$ cat config.mk
export PLATFORM = asap7
export DESIGN_NAME = alu_issue_unit_flat
export DESIGN_NICKNAME = d
export VERILOG_FILES = /design/src/rtl/alu_issue_unit_pkg.sv /design/src/rtl/alu_issue_unit_if.sv /design/src/rtl/alu_cmd_fifo.sv /design/src/rtl/alu_issue_unit.sv /design/src/flat_wrapper.sv
export SDC_FILE = /design/constraint.sdc
export NUM_CORES = 1
export LEC_CHECK = 0
export BUFFER_PORTS_ARGS = -buffer_cell BUFx4_ASAP7_75t_R
export CAP_MARGIN = 10
export CELL_PAD_IN_SITES_DETAIL_PLACEMENT = 0
export CELL_PAD_IN_SITES_GLOBAL_PLACEMENT = 1
export CORE_ASPECT_RATIO = 1.5
export CORE_MARGIN = 2
export CORE_UTILIZATION = 40
export CORNER = TC
export CTS_BUF_LIST = BUFx8_ASAP7_75t_R
export DETAILED_ROUTE_END_ITERATION = 10
export PLACE_DENSITY_LB_ADDON = 0.1
export SETUP_SLACK_MARGIN = 15.0
export SYNTH_ARGS = -nofsm -noshare
export SYNTH_HDL_FRONTEND = slang
export SYNTH_SLANG_ARGS = --single-unit
$ cat constraint.sdc
# times in ps, capacitances in fF
create_clock -name clk -period 380 [get_ports clk]
set_clock_uncertainty 5 [all_clocks]
set_input_delay 57 -clock clk [delete_from_list [all_inputs] [get_ports clk]]
set_output_delay 57 -clock clk [all_outputs]
set_load 10 [all_outputs]
$ cat src/rtl/alu_issue_unit_pkg.sv
// Shared types for the ALU issue path: opcode encoding and the queued command record.
package alu_issue_unit_pkg;

    typedef enum logic [2:0] {
        OP_NOT = 3'b000,
        OP_AND = 3'b001,
        OP_OR  = 3'b010,
        OP_XOR = 3'b011,
        OP_SHL = 3'b100,
        OP_SHR = 3'b101,
        OP_CUT = 3'b110,
        OP_ADD = 3'b111
    } alu_op_e;

    // 69-bit queued command: 3 + 32 + 32 + 1 + 1
    typedef struct packed {
        alu_op_e     op;
        logic [31:0] a;
        logic [31:0] b;
        logic        cin;
        logic        chain;
    } cmd_entry_t;

endpackage

$ cat src/rtl/alu_issue_unit_if.sv
// Command, response and downstream-ALU signals of the issue unit.
interface alu_issue_unit_if;

    logic        cmd_valid;
    logic        cmd_ready;
    logic [2:0]  cmd_op;
    logic [31:0] cmd_a;
    logic [31:0] cmd_b;
    logic        cmd_cin;
    logic        cmd_chain;

    logic [2:0]  alu_opcode;
    logic [31:0] alu_a;
    logic [31:0] alu_b;
    logic        alu_cin;
    logic [31:0] alu_result;
    logic        alu_cout;

    logic        rsp_valid;
    logic        rsp_ready;
    logic [31:0] rsp_result;
    logic        rsp_cout;

    modport slave (
        input  cmd_valid, cmd_op, cmd_a, cmd_b, cmd_cin, cmd_chain,
        output cmd_ready,
        output alu_opcode, alu_a, alu_b, alu_cin,
        input  alu_result, alu_cout,
        output rsp_valid, rsp_result, rsp_cout,
        input  rsp_ready
    );

    modport master (
        output cmd_valid, cmd_op, cmd_a, cmd_b, cmd_cin, cmd_chain,
        input  cmd_ready,
        input  alu_opcode, alu_a, alu_b, alu_cin,
        output alu_result, alu_cout,
        input  rsp_valid, rsp_result, rsp_cout,
        output rsp_ready
    );

endinterface

$ cat src/rtl/alu_cmd_fifo.sv
// DEPTH-entry synchronous command FIFO with occupancy count; head is read combinationally.
module alu_cmd_fifo
    import alu_issue_unit_pkg::*;
#(
    parameter int unsigned DEPTH = 4
) (
    input  logic                     clk,
    input  logic                     rst,
    input  logic                     push,
    input  cmd_entry_t               wdata,
    input  logic                     pop,
    output cmd_entry_t               rdata,
    output logic [$clog2(DEPTH):0]   count,
    output logic                     full,
    output logic                     empty
);

    localparam int unsigned AW = $clog2(DEPTH);
    localparam int unsigned CW = AW + 1;

    cmd_entry_t      mem [DEPTH];
    logic [AW-1:0]   wr_ptr;
    logic [AW-1:0]   rd_ptr;
    logic            do_push;
    logic            do_pop;

    always_comb begin
        full    = (count == CW'(DEPTH));
        empty   = (count == '0);
        do_push = push && !full;
        do_pop  = pop && !empty;
        rdata   = mem[rd_ptr];
    end

    // Power-of-two depth lets the pointers wrap by natural overflow.
    always_ff @(posedge clk) begin
        if (rst) begin
            wr_ptr <= '0;
            rd_ptr <= '0;
            count  <= '0;
        end else begin
            if (do_push) wr_ptr <= wr_ptr + AW'(1);
            if (do_pop)  rd_ptr <= rd_ptr + AW'(1);
            case ({do_push, do_pop})
                2'b10:   count <= count + CW'(1);
                2'b01:   count <= count - CW'(1);
                default: count <= count;
            endcase
        end
    end

    always_ff @(posedge clk) begin
        if (!rst && do_push) mem[wr_ptr] <= wdata;
    end

endmodule

$ cat src/rtl/alu_issue_unit.sv
// Queues ALU commands, presents the head to an external ALU and registers its result.
module alu_issue_unit
    import alu_issue_unit_pkg::*;
#(
    parameter int unsigned DEPTH = 4
) (
    input  logic                     clk,
    input  logic                     rst,
    alu_issue_unit_if.slave          bus,
    output logic                     carry_flag,
    output logic [$clog2(DEPTH):0]   fifo_count
);

    cmd_entry_t push_entry;
    cmd_entry_t head;
    logic       fifo_full;
    logic       fifo_empty;
    logic       head_ok;
    logic       issue;

    assign push_entry = '{op:    alu_op_e'(bus.cmd_op),
                          a:     bus.cmd_a,
                          b:     bus.cmd_b,
                          cin:   bus.cmd_cin,
                          chain: bus.cmd_chain};

    alu_cmd_fifo #(.DEPTH(DEPTH)) u_fifo (
        .clk   (clk),
        .rst   (rst),
        .push  (bus.cmd_valid && bus.cmd_ready),
        .wdata (push_entry),
        .pop   (issue),
        .rdata (head),
        .count (fifo_count),
        .full  (fifo_full),
        .empty (fifo_empty)
    );

    // Reset forces the idle view immediately, before the clearing edge lands.
    always_comb begin
        bus.cmd_ready  = rst || !fifo_full;
        head_ok        = !fifo_empty && !rst;
        issue          = head_ok && (!bus.rsp_valid || bus.rsp_ready);
        bus.alu_opcode = '0;
        bus.alu_a      = '0;
        bus.alu_b      = '0;
        bus.alu_cin    = 1'b0;
        if (head_ok) begin
            bus.alu_opcode = head.op;
            bus.alu_a      = head.a;
            bus.alu_b      = head.b;
            bus.alu_cin    = head.chain ? carry_flag : head.cin;
        end
    end

    always_ff @(posedge clk) begin
        if (rst) begin
            bus.rsp_valid  <= 1'b0;
            bus.rsp_result <= '0;
            bus.rsp_cout   <= 1'b0;
            carry_flag     <= 1'b0;
        end else if (issue) begin
            bus.rsp_valid  <= 1'b1;
            bus.rsp_result <= bus.alu_result;
            bus.rsp_cout   <= bus.alu_cout;
            if (head.op == OP_ADD) carry_flag <= bus.alu_cout;
        end else if (bus.rsp_ready) begin
            bus.rsp_valid  <= 1'b0;
        end
    end

endmodule

$ cat src/flat_wrapper.sv
// flat-port wrapper written by rule: the top's interface ports become plain ports
module alu_issue_unit_flat import alu_issue_unit_pkg::*;
#(
    parameter int unsigned DEPTH = 4
)
  (clk, rst, carry_flag, fifo_count, bus_cmd_valid, bus_cmd_op, bus_cmd_a, bus_cmd_b, bus_cmd_cin, bus_cmd_chain, bus_cmd_ready, bus_alu_opcode, bus_alu_a, bus_alu_b, bus_alu_cin, bus_alu_result, bus_alu_cout, bus_rsp_valid, bus_rsp_result, bus_rsp_cout, bus_rsp_ready);
  alu_issue_unit_if bus_i ();
  input  logic clk;
  input  logic rst;
  output logic carry_flag;
  output logic [$clog2(DEPTH):0] fifo_count;
  input wire logic [$bits(bus_i.cmd_valid)-1:0] bus_cmd_valid;
  input wire logic [$bits(bus_i.cmd_op)-1:0] bus_cmd_op;
  input wire logic [$bits(bus_i.cmd_a)-1:0] bus_cmd_a;
  input wire logic [$bits(bus_i.cmd_b)-1:0] bus_cmd_b;
  input wire logic [$bits(bus_i.cmd_cin)-1:0] bus_cmd_cin;
  input wire logic [$bits(bus_i.cmd_chain)-1:0] bus_cmd_chain;
  output wire logic [$bits(bus_i.cmd_ready)-1:0] bus_cmd_ready;
  output wire logic [$bits(bus_i.alu_opcode)-1:0] bus_alu_opcode;
  output wire logic [$bits(bus_i.alu_a)-1:0] bus_alu_a;
  output wire logic [$bits(bus_i.alu_b)-1:0] bus_alu_b;
  output wire logic [$bits(bus_i.alu_cin)-1:0] bus_alu_cin;
  input wire logic [$bits(bus_i.alu_result)-1:0] bus_alu_result;
  input wire logic [$bits(bus_i.alu_cout)-1:0] bus_alu_cout;
  output wire logic [$bits(bus_i.rsp_valid)-1:0] bus_rsp_valid;
  output wire logic [$bits(bus_i.rsp_result)-1:0] bus_rsp_result;
  output wire logic [$bits(bus_i.rsp_cout)-1:0] bus_rsp_cout;
  input wire logic [$bits(bus_i.rsp_ready)-1:0] bus_rsp_ready;
  assign bus_i.cmd_valid = bus_cmd_valid;
  assign bus_i.cmd_op = bus_cmd_op;
  assign bus_i.cmd_a = bus_cmd_a;
  assign bus_i.cmd_b = bus_cmd_b;
  assign bus_i.cmd_cin = bus_cmd_cin;
  assign bus_i.cmd_chain = bus_cmd_chain;
  assign bus_cmd_ready = bus_i.cmd_ready;
  assign bus_alu_opcode = bus_i.alu_opcode;
  assign bus_alu_a = bus_i.alu_a;
  assign bus_alu_b = bus_i.alu_b;
  assign bus_alu_cin = bus_i.alu_cin;
  assign bus_i.alu_result = bus_alu_result;
  assign bus_i.alu_cout = bus_alu_cout;
  assign bus_rsp_valid = bus_i.rsp_valid;
  assign bus_rsp_result = bus_i.rsp_result;
  assign bus_rsp_cout = bus_i.rsp_cout;
  assign bus_i.rsp_ready = bus_rsp_ready;
  alu_issue_unit #(.DEPTH(DEPTH)) u_core (.clk(clk), .rst(rst), .bus(bus_i), .carry_flag(carry_flag), .fifo_count(fifo_count));
endmodule
Word level (Yosys, flattened, before mapping)
Memory sizes are Yosys's and may differ from the RTL's. A register that Yosys moved wholly into a read port is not among the register bits.
Index checks and enable logic that the tools add are counted.
{"block": "op_classes", "addsub": 4, "eq_ne": 4, "muxes": 12, "reduce_logical": 16}
{"op": "32-bit 2-to-1 mux", "n": 2}
{"op": "3-bit == test, second input constant", "n": 2}
{"op": "1-bit logical AND", "n": 6}
{"op": "1-bit 2-to-1 mux", "n": 6}
{"op": "3-bit case mux with 2 select lines", "n": 1}
{"op": "2-bit by 1-bit adder with 2-bit output, second input constant", "n": 2}
{"op": "1-bit logical NOT", "n": 4}
{"op": "2-bit 2-to-1 mux", "n": 2}
{"op": "2-bit nonzero test", "n": 2}
{"op": "3-bit by 1-bit adder with 3-bit output, second input constant", "n": 1}
{"op": "3-bit logical NOT", "n": 1}
{"op": "3-bit 2-to-1 mux", "n": 1}
{"op": "3-bit by 1-bit subtractor with 3-bit output, second input constant", "n": 1}
{"op": "2-bit by 1-bit == test with 1-bit output, second input constant", "n": 1}
{"op": "2-bit == test, second input constant", "n": 1}
{"op": "1-bit logical OR", "n": 2}
{"op": "2-bit AND reduction", "n": 1}
{"block": "totals", "ff_bits": 42, "ramBits": 276, "inputBits": 106, "out_inout_bits": 107, "word_cells": 44, "mem_count": 1}
{"name": "u_core.u_fifo.mem", "depth": 4, "width": 69, "read_ports": 1, "rd_clocked_by_memory_dff": 1, "wr": 1, "line": "alu_cmd_fifo.sv:21", "source": "cmd_entry_t mem [DEPTH];"}

Longest topological paths before layout
Gate-level depths: netlist (run 1).
{"block": "depth", "ltp_word": 8, "ltp_mapped": 9, "ltp_nobuf": 5}

By module
A second synthesis (run 1) with hierarchy kept.
{"block": "unflattened", "hier_cells": 1772, "area_unflattened_um2": 221.266}
{"module": "alu_cmd_fifo", "instances": 1, "cells_per_inst": 1497, "area_per_inst_um2": 191.333, "seq_area_each_um2": 83.106}
{"module": "alu_issue_unit", "instances": 1, "cells_per_inst": 275, "area_per_inst_um2": 29.933, "seq_area_each_um2": 10.206}

Worst setup path after synthesis (run 1)
Ideal clock, no wire load.
{"block": "synth_timing", "path_type": "register -> output", "startpoint": "register (tool-made name)", "endpoint": "output port bus_alu_a[0]", "arrival_ps": 256.1, "t_required_ps": 318.0, "path_slack_ps": 61.9, "path_stages_with_launch": 8, "path_buffers": 4, "path_cell_list": "DFFHQNx1 > BUFx3 > BUFx2 > BUFx3 > BUFx3 > NAND2x1 > OA211x2 > OA21x2"}
{"element": "end, declared", "line": "flat_wrapper.sv:20", "source": "output wire logic [$bits(bus_i.alu_a)-1:0] bus_alu_a;"}

==> results of run 1 <==
[cell usage in the layout, fill, tap and decap left out, types with 2 or more instances in the layout]
cell type | Yosys | layout
BUFx2 | 56 | 104
AO21x2 | 17 | 19
OR2x2 | 2 | 2
OR3x1 | 3 | 3
OA21x2 | 101 | 101
BUFx4f | 6 | 5
INVx1 | 180 | 198
XNOR2x2 | 4 | 4
OAI21x1 | 2 | 2
AND2x2 | 7 | 7
AO21x1 | 301 | 299
NOR2x1 | 284 | 284
BUFx10 | 3 | 3
BUFx8 | 0 | 51
BUFx3 | 39 | 23
BUFx16f | 0 | 4
BUFx6f | 2 | 89
OA211x2 | 137 | 137
NAND2x2 | 1 | 28
DFFHQNx1 | 320 | 318
NAND2x1 | 138 | 111
AND3x2 | 3 | 3
BUFx4 | 0 | 144
AND3x1 | 8 | 8
BUFx12f | 21 | 22
[metrics by stage]
step	setup slack, ps	std cells	setup TNS (ps)	instance area [um2]	hold WS, ps
final	-21.5	2184	-753	259	13.3
after global routing	-32.2	2184	-1583	259	8.55
after CTS	-22.6	2158	-786	253	8.32
after detailed placement	50.5	1976	0	229	59.0
after global placement	49.7	1976	0	229	59.8
after floorplan	61.9	1641	0	211	58.8
[synth_stat cells]
cell,count
AND3x1,8
BUFx12f,21
AND3x2,3
BUFx3,39
AOI21x1,1
NAND2x2,1
BUFx10,3
OA211x2,137
BUFx2,56
AO21x1,301
BUFx4f,6
OA21x2,101
DFFHQNx1,320
NOR2x1,284
AO21x2,17
AND5x1,1
XNOR2x2,4
BUFx6f,2
NAND2x1,138
AND4x1,1
OR3x1,3
NAND3x1,1
AO31x2,1
INVx1,180
AND2x2,7
OR4x1,1
OR2x2,2
OAI21x1,2
[cells by family (layout without fill, tap and decap cells)]
kind of cell           after synthesis  count (layout)  synth area share, %
AO/OA/AOI/OAI                      560             560                 26.0
AND/OR/NAND/NOR                    450             450                 18.8
flip-flops                         320             320                 44.2
buffers and inverters              307             644                 10.7
XOR/XNOR                             4               4                0.304
[timing repair]
item                       4_1_cts  5_1_grt
pin swaps                       24       28
gates cloned                     7       17
setup endpoints to repair       68       68
setup buffers                    2        9
hold endpoints to repair       298        0
gates resized for setup        174       77
hold buffers                   104        0
[per-layer routing]
metal / vias up / part of all wire (%) / global-route usage [%] / wire length (um)
M3: 578 / 45 / 14.6 / 2200
M5: 0 / 2.8 / 1.69 / 137
M1: 5979 / - / - / -
M4: 146 / 9.5 / 3.32 / 459
M7: - / 0 / 0 / 0
M2: 7710 / 42 / 17.5 / 2060
M6: 0 / 0 / 0 / 0
[worst register-to-register path: stages, from the launching register on]
cell and delay [ps]:
DFFHQNx1 54, BUFx3 30, NAND2x2 19, OA211x2 33, AND3x1 38, BUFx6f 33, BUFx6f 37, NOR2x1 45
AO21x1 25
[power groups by stage]
stage | clock (W) | combinational, W | sequential, W
after global placement | 0 | 0.00235 | 0.00230
after global routing | 0.000854 | 0.00265 | 0.00231
final | 0.000803 | 0.00253 | 0.00228
after detailed placement | 0 | 0.00236 | 0.00230
after floorplan | 0 | 0.00200 | 0.00227
after CTS | 0.000819 | 0.00249 | 0.00227
[final cells by class]
class / count / area [um2] / share of cell area [%]
clock inverter: 19 / 0.831 / 0.320
timing repair buffer: 395 / 45.7 / 17.6
tap: 206 / 6.01 / 2.32
inverter: 180 / 7.90 / 3.05
clock buffer: 50 / 8.75 / 3.37
sequential: 320 / 93.4 / 36.0
multi-input combinational: 1014 / 96.8 / 37.3
[registers in the layout, indices dropped and copies added, names as in the netlist, named ones only]
register / cells
u_core.bus.rsp_valid: 1
u_core.bus.rsp_cout: 1
u_core.u_fifo.wr_ptr: 2
u_core.carry_flag: 1
u_core.u_fifo.count: 3
u_core.bus.rsp_result: 32
u_core.u_fifo.mem: 276
u_core.u_fifo.rd_ptr: 2
[path summary, 6_finish.rpt]
kind | endpoint | slack [ps] | cells after the start
setup / recovery | bus_alu_a[9] | -21 | 6
hold reg to reg | u_core.u_fifo.mem[0][0] | 61 | 2
hold / removal | u_core.u_fifo.count[1] | 13 | 3
setup reg to reg | u_core.u_fifo.mem[0][11] | 55 | 8
==> run metrics, run 1 <==
area leader, netlist=DFFHQNx1; Mapped Cells=1,641; CP most frequent cell=BUFx12f; critical path peak fanout=24; #FFs+latches synth=320; drt initial violations=271; sequential power share=between 40% and 50%; worst path required time=318 ps; clock power share=approximately 14%; cell family with most CP delay=buffers and inverters; HP Start=rst; first-pass GRT wire length=7.25 mm; Detail Route Antenna Nets=0; P_sw=about 0.0019 W; Final WS setup=-21.5 ps; status=complete, but fails checks; Distinct cells, synth=28; pwr dens=about 22,000 mW/mm2; total wire length=4.85 mm; # IOs=between 200 and 250; # setup viols final=65; Buf/Inv on CP=4; slowest stage delay, CP=between 70 and 80 ps; Critical R2R Launch=u_core.u_fifo.count[0]; Port-buffer cells=~210; Hold Crit Class=primary input to flip-flop; Int Pwr=0.00369 W; failing checks=setup timing; fin. max-slew vios=0; overall power=0.00561 W; worst-margin pin slew=132 ps; DRC viols=0; Critical Path End Type=output pin; P&R area growth vs syn=22.9%; placer congestion estimate=~0.54; Antenna Cells=0; Syn. warnings=1; wire length per cell=2.22 um; Yosys top cell area share=44.2%; top post-synthesis cells by area=DFFHQNx1, AO21x1, NOR2x1, OA211x2, NAND2x1; Net Count, Synth=1,747; Fillers=2,750; CTS tree=done; maximum clock rate=2490 MHz; Root Driver=BUFx8; Avg Synthesized Cell Area=about 0.13 um2; Layout Utilization=49.9%; gr ovfl total=0; combinational share of power=45.1%; GRT Overall Usage=7.58%; CTS H-Tree Depth=2; DP HPWL=2.99 mm; Critical Path, Cell by Cell=BUFx12f, BUFx12f, BUFx16f, OA211x2, OA21x2, BUFx6f; Critical Path AT=339 ps; vias in the first global route=13,509; die area=roughly 730 um2; Hold Violations, Final=0; CTS buffer count=38; CP Launch Type=flip-flop; via count=roughly 14,000; NumNets Final=between 2,000 and 2,500; later-pin clock latency in the skew report=82 ps; synthesized cell area=211 um2; die extent in y=32.1 um; Max Cap Violations=0; sequential-to-total area share from yosys stat=44.2%; Die X-Extent=22.8 um; CP max stage cell=DFFHQNx3; Core Box Area=around 520 um2; DR pass1 iterations=4; slew margin rel.=58.6%; min Tclk post-route=401 ps; Worst VDD drop=6540 uV; Placement Rows=103; CTS clk-pin slew, worst paths=16 ps; crit path kind=flip-flop to output pin; Tcrit/Tclk final=106%; clock sinks=between 300 and 400; Initial Utilization=40.6%; share of layout cells above drive strength 1=37.9%; RSZ-0062 raised after global routing=yes; sw frac=34.3%; leakage power=255 nW; largest net degree at the start of global routing=70; Vias/cell=approximately 6.6; clock tree buffer depth=3
(Power assumes the default switching activity.)
==> run 2, diff against run 1 <==
- SYNTH_HIERARCHICAL: default -> 1
- SYNTH_MINIMUM_KEEP_SIZE: default -> 0
==> run 2 against run 1 <==
The flow still finishes with violations (setup timing). Die area up 4.1%. Hold slack lost 3.6 ps. Synthesized cell count is 8.0% higher. Largest power group is now sequential cells. Flip-flop and latch count is the same. Critical path depth increased by 2. First-iteration DRC count decreased by 2.6%. Maximum frequency decreased by 3.8%. Global-route usage is 1.1 points higher. Register-to-register slack lost 19 ps. Combinational power fell by 57%. Setup slack got worse by 16 ps. Critical path type unchanged.
==> run metrics, run 2 <==
Main synth FF type=DFFHQNx1; top post-synthesis cells by area=DFFHQNx1, AO21x1, AOI21x1, NOR2x1, AND3x1; dpl cells=2,091; leakage power=approximately 290 nW; internal reg-to-reg setup slack=~36 ps; Tcrit/Tclk final=110%; Core Box Area=approximately 550 um2; count leader, synth=AO21x1; failing checks=setup timing; CTS buffer count=39; pwr dens=13,000 mW/mm2; gr ovfl total=0; setup TNS=-1771 ps; clock power share=21.4%; clock sinks=320; Largest Register=u_core/u_fifo/mem; share of layout cells above drive strength 1=31.0%; Port-buffer cells=around 210; sequential power share=between 40% and 50%; CTS H-Tree Depth=2; Int Pwr=0.00245 W; slew margin rel.=approximately half; Syn. warnings=34; vias in the first global route=about 15,000; DR pass1 iterations=4; maximum clock rate=2400 MHz; total wire length=5.69 mm; CTS clk-pin slew, worst paths=16 ps; via count=~16,000; sequential-to-total area share from yosys stat=42.2%; P&R area growth vs syn=23.1%; most common cell after layout, fill and taps aside=AO21x1; combinational share of power=30.8%; Net Count, Synth=around 1,900; die area=around 760 um2; Critical Path End Type=output pin; Post-DP Area=241 um2; Hold Violations, Final=0; min Tclk post-route=417 ps; synthesized cell area=221 um2; GRT Overall Usage=about 8.7%; Die X-Extent=23.2 um; later-pin clock latency in the skew report=81 ps; Mapped Cells=approximately 1,800; CP Launch Type=flip-flop; Distinct cells, synth=29; DP HPWL=3.38 mm; Final Instance Area=272 um2; NumNets Final=2,150; drt initial violations=264; first-pass GRT wire length=about 8.5 mm; crit path kind=flip-flop to output pin; Vias/cell=7.01; Root Driver=BUFx8; DRC viols=0; Worst VDD drop=2960 uV; Avg Synthesized Cell Area=about 0.12 um2; sw frac=between 30% and 40%; CTS tree=done; worst path required time=318 ps; Final WS setup=-37.2 ps; RSZ-0062 raised after global routing=yes; #FFs+latches synth=320; commonest non-fill, non-tap cells in the layout=AO21x1, DFFHQNx1, INVx1; overall power=0.00354 W; top flop regs=u_core/u_fifo/mem x276, u_core/bus.rsp_result x32, u_core/u_fifo/count x3; Layout Utilization=49.8%; worst-margin pin slew=approximately 160 ps; Critical Path AT=355 ps; fin. max-slew vios=0; # IOs=213; Antenna Cells=0; Hold Crit Class=primary input to flip-flop; largest net degree at the start of global routing=77; Max Cap Violations=0; P_sw=between 0.001 and 0.0015 W; max reg flops=~280; wire length per cell=about 2.5 um; area leader, netlist=DFFHQNx1; Final Non-Filler Cells=2,277; Yosys top cell area share=about 42%; status=complete, but fails checks; clock tree buffer depth=3; Initial Utilization=40.4%; Post-synth ARST share=0%; placer congestion estimate=0.527; Placement Rows=106; Detail Route Antenna Nets=0; critical path peak fanout=10; # setup viols final=68; Post-synth top cells=AO21x1, DFFHQNx1, INVx1; die extent in y=32.8 um
run 2: layout make-up:
| cell class | count | area, um2 |
|---|---|---|
| fill | 2900 | 275 |
| multi-input combinational | 1113 | 107 |
| sequential | 320 | 93.4 |
| timing repair buffer | 384 | 49.4 |
| inverter | 186 | 8.16 |
| clock buffer | 44 | 7.70 |
| tap | 212 | 6.18 |
| clock inverter | 18 | 1.11 |
run 2: stage by stage:
step                setup WS, ps  hold WS (ps)
floorplan                   16.3          46.7
global placement            32.4          58.5
detailed placement          26.4          59.5
CTS                        -39.9         0.188
global route               -49.4          3.36
finish                     -37.2          9.69
run 2: what timing repair did:
item	in CTS	in global routing
setup buffers	19	10
setup endpoints to repair	68	68
gates cloned	20	6
endpoints found under the hold margin	206	3
hold buffers	69	1
pin swaps	18	3
resized for setup	228	40
run 2: metal layers:
| metal | GRT usage [%] | up-vias | wire length, um |
|---|---|---|---|
| M1 | - | 6401 | - |
| M6 | 0 | 0 | 0 |
| M2 | 19.6 | 8706 | 2320 |
| M5 | 2.03 | 2 | 184 |
| M7 | 0 | - | 0 |
| M3 | 18.0 | 715 | 2730 |
| M4 | 2.45 | 140 | 452 |
run 2: kinds of logic after synthesis:
| kind of cell | share of synthesized area (%) |
|---|---|
| compound gates | 29.6 |
| xor+xnor | 0.217 |
| buf+inv | 10.4 |
| flops | 42.2 |
| simple gates | 17.6 |
run 2: critical path, stage by stage (launching register included):
cell      delay (ps)
DFFHQNx3          69
BUFx6f            24
BUFx12f           24
BUFx24            29
NAND2x1            9
OA211x2           35
AO21x1            28
AND2x2            26
BUFx6f            23
run 2: power by group through the flow:
stage	clock (W)	combinational, W	sequential, W
5_1_grt	0.000805	0.00114	0.00171
2_1_floorplan	0	0.000864	0.00170
4_1_cts	0.000770	0.00109	0.00169
6_report	0.000756	0.00109	0.00169
3_3_place_gp	0	0.00101	0.00171
3_5_place_dp	0	0.00102	0.00172
run 2: worst paths after layout:
check	start	endpoint	cells past startpoint
setup / recovery	flip-flop	bus_alu_b[22]	8
hold / removal	bus_alu_result[23]	u_core/bus.rsp_result[23]	3
hold reg to reg	u_core/u_fifo/mem[0][7]	u_core/u_fifo/mem[0][7]	2
setup reg to reg	u_core/u_fifo/count[0]	u_core/u_fifo/mem[3][26]	10
==> run 3, diff against run 2 <==
- CORE_UTILIZATION: 40 -> 47
==> run 3 against run 2 <==
The run still ends with setup timing unresolved. Critical path depth fell by 2. Flip-flop and latch count unchanged. Final cell count down 2.0%. Design area fell by 3.5%. Largest power group unchanged.
==> run metrics, run 3 (synthesis results as in run 2) <==
Layout Utilization=56.8%; combinational share of power=roughly 30%; Largest Register=u_core/u_fifo/mem; sequential power share=around half; via count=15,761; setup TNS=-1687 ps; Port-buffer cells=roughly 210; M4 routed WL=380 um; worst-margin pin slew=191 ps; die extent in y=30.6 um; gr ovfl total=0; vias in the first global route=14,143; CTS clk-pin slew, worst paths=15 ps; Critical R2R Launch=u_core/u_fifo/count[1]; drt initial violations=363; later-pin clock latency in the skew report=~82 ps; DP Worst Slack=around 33 ps; die area=about 660 um2; slew margin rel.=40.4%; # IOs=between 200 and 250; Critical Path End Type=output pin; failing checks=setup timing; P&R area growth vs syn=18.8%; Hold Crit Class=primary input to flip-flop; CTS H-Tree Depth=2; Initial Utilization=47.8%; Max Cap Violations=0; Placement Rows=97; Die X-Extent=21.7 um; M2 Routed Length=2.24 mm; leakage power=262 nW; most common cell after layout, fill and taps aside=AO21x1; DP HPWL=3.23 mm; total wire length=5.32 mm; HP Start=bus_cmd_b[30]; CTS tree=done; Core Box Area=about 460 um2; max reg flops=roughly 280; fin. max-slew vios=0; Tcrit/Tclk final=110%; clock sinks=between 300 and 400; overall power=about 0.0035 W; clock tree buffer depth=3; M3 Wirelength=approximately 2.5 mm; maximum clock rate=2400 MHz; worst path required time=318 ps; Vias/cell=between 7 and 8; largest net degree at the start of global routing=108; pwr dens=13,300 mW/mm2; Detail Route Antenna Nets=0; NumNets Final=2,123; Root Driver=BUFx8; wire length per cell=2.38 um; CP Launch Type=flip-flop; Final WS setup=-36.7 ps; critical path peak fanout=38; commonest non-fill, non-tap cells in the layout=AO21x1, DFFHQNx1, INVx1; DR pass1 iterations=3; placer congestion estimate=between 0.5 and 0.6; P_sw=0.00106 W; share of layout cells above drive strength 1=between 20% and 30%; Int Pwr=roughly 0.0024 W; CTS buffer count=39; clock power share=21.4%; # setup viols final=68; crit path kind=flip-flop to output pin; sw frac=between 30 and 40%; GRT Overall Usage=a little under a tenth; RSZ-0062 raised after global routing=yes; top flop regs=u_core/u_fifo/mem x276, u_core/bus.rsp_result x32, u_core/u_fifo/count x3; Antenna Cells=0; status=complete, but fails checks; first-pass GRT wire length=7.86 mm; DRC viols=0; Critical Path AT=355 ps; Worst VDD drop=3450 uV; min Tclk post-route=417 ps; Hold Violations, Final=0
run 3: power groups by stage:
stage	Combinational (W)	Sequential (W)	Clock (W)
global placement	0.00101	0.00171	0
finish	0.00106	0.00168	0.000744
global route	0.00111	0.00170	0.000790
CTS	0.00105	0.00168	0.000757
detailed placement	0.00101	0.00172	0
floorplan	0.000864	0.00170	0
run 3: final timing paths:
path | endpoint | slack (ps) | cells after the start
setup / recovery | bus_alu_b[4] | -37 | 6
hold / removal | u_core/u_fifo/mem[1][32] | 5 | 2
setup reg to reg | u_core/u_fifo/mem[3][45] | 24 | 10
hold reg to reg | flip-flop | 60 | 2
run 3: per-stage QoR:
stage	instances	area [um2]	hold WS [ps]
global route	2231	263	0.0514
finish	2231	263	4.96
floorplan	1772	221	46.7
detailed placement	2065	239	59.4
CTS	2204	258	0.205
global placement	2065	239	58.6
run 3: cell type report:
| class | count | area [um2] |
|---|---|---|
| Sequential cell | 320 | 93.4 |
| Fill cell | 2498 | 200 |
| Timing Repair Buffer | 356 | 41.9 |
| Multi-Input combinational cell | 1113 | 105 |
| Tap cell | 194 | 5.66 |
| Inverter | 186 | 8.21 |
| Clock buffer | 44 | 7.70 |
| Clock inverter | 17 | 0.773 |
| Timing Repair inverter | 1 | 0.0583 |
run 3: metal layers:
| metal | vias to the layer above | share of wire, % | track usage [%] |
|---|---|---|---|
| M7 | - | 0 | 0 |
| M6 | 0 | 0 | 0 |
| M5 | 0 | 2.8 | 2.03 |
| M4 | 133 | 7.1 | 2.49 |
| M3 | 686 | 48 | 18.2 |
| M2 | 8596 | 42 | 21.1 |
| M1 | 6346 | - | - |
run 3: critical path, stage by stage (launching register included):
cell      delay, ps
DFFHQNx3         81
BUFx12f          31
BUFx12f          25
OA211x2          46
AO21x1           24
AND2x2           23
BUFx6f           22
run 3: what timing repair did:
item	CTS	global route
endpoints found under the setup margin	68	146
resized for setup	152	50
setup buffers	7	14
hold buffers	67	1
endpoints found under the hold margin	197	3
pin swaps	0	6
cloned	4	12
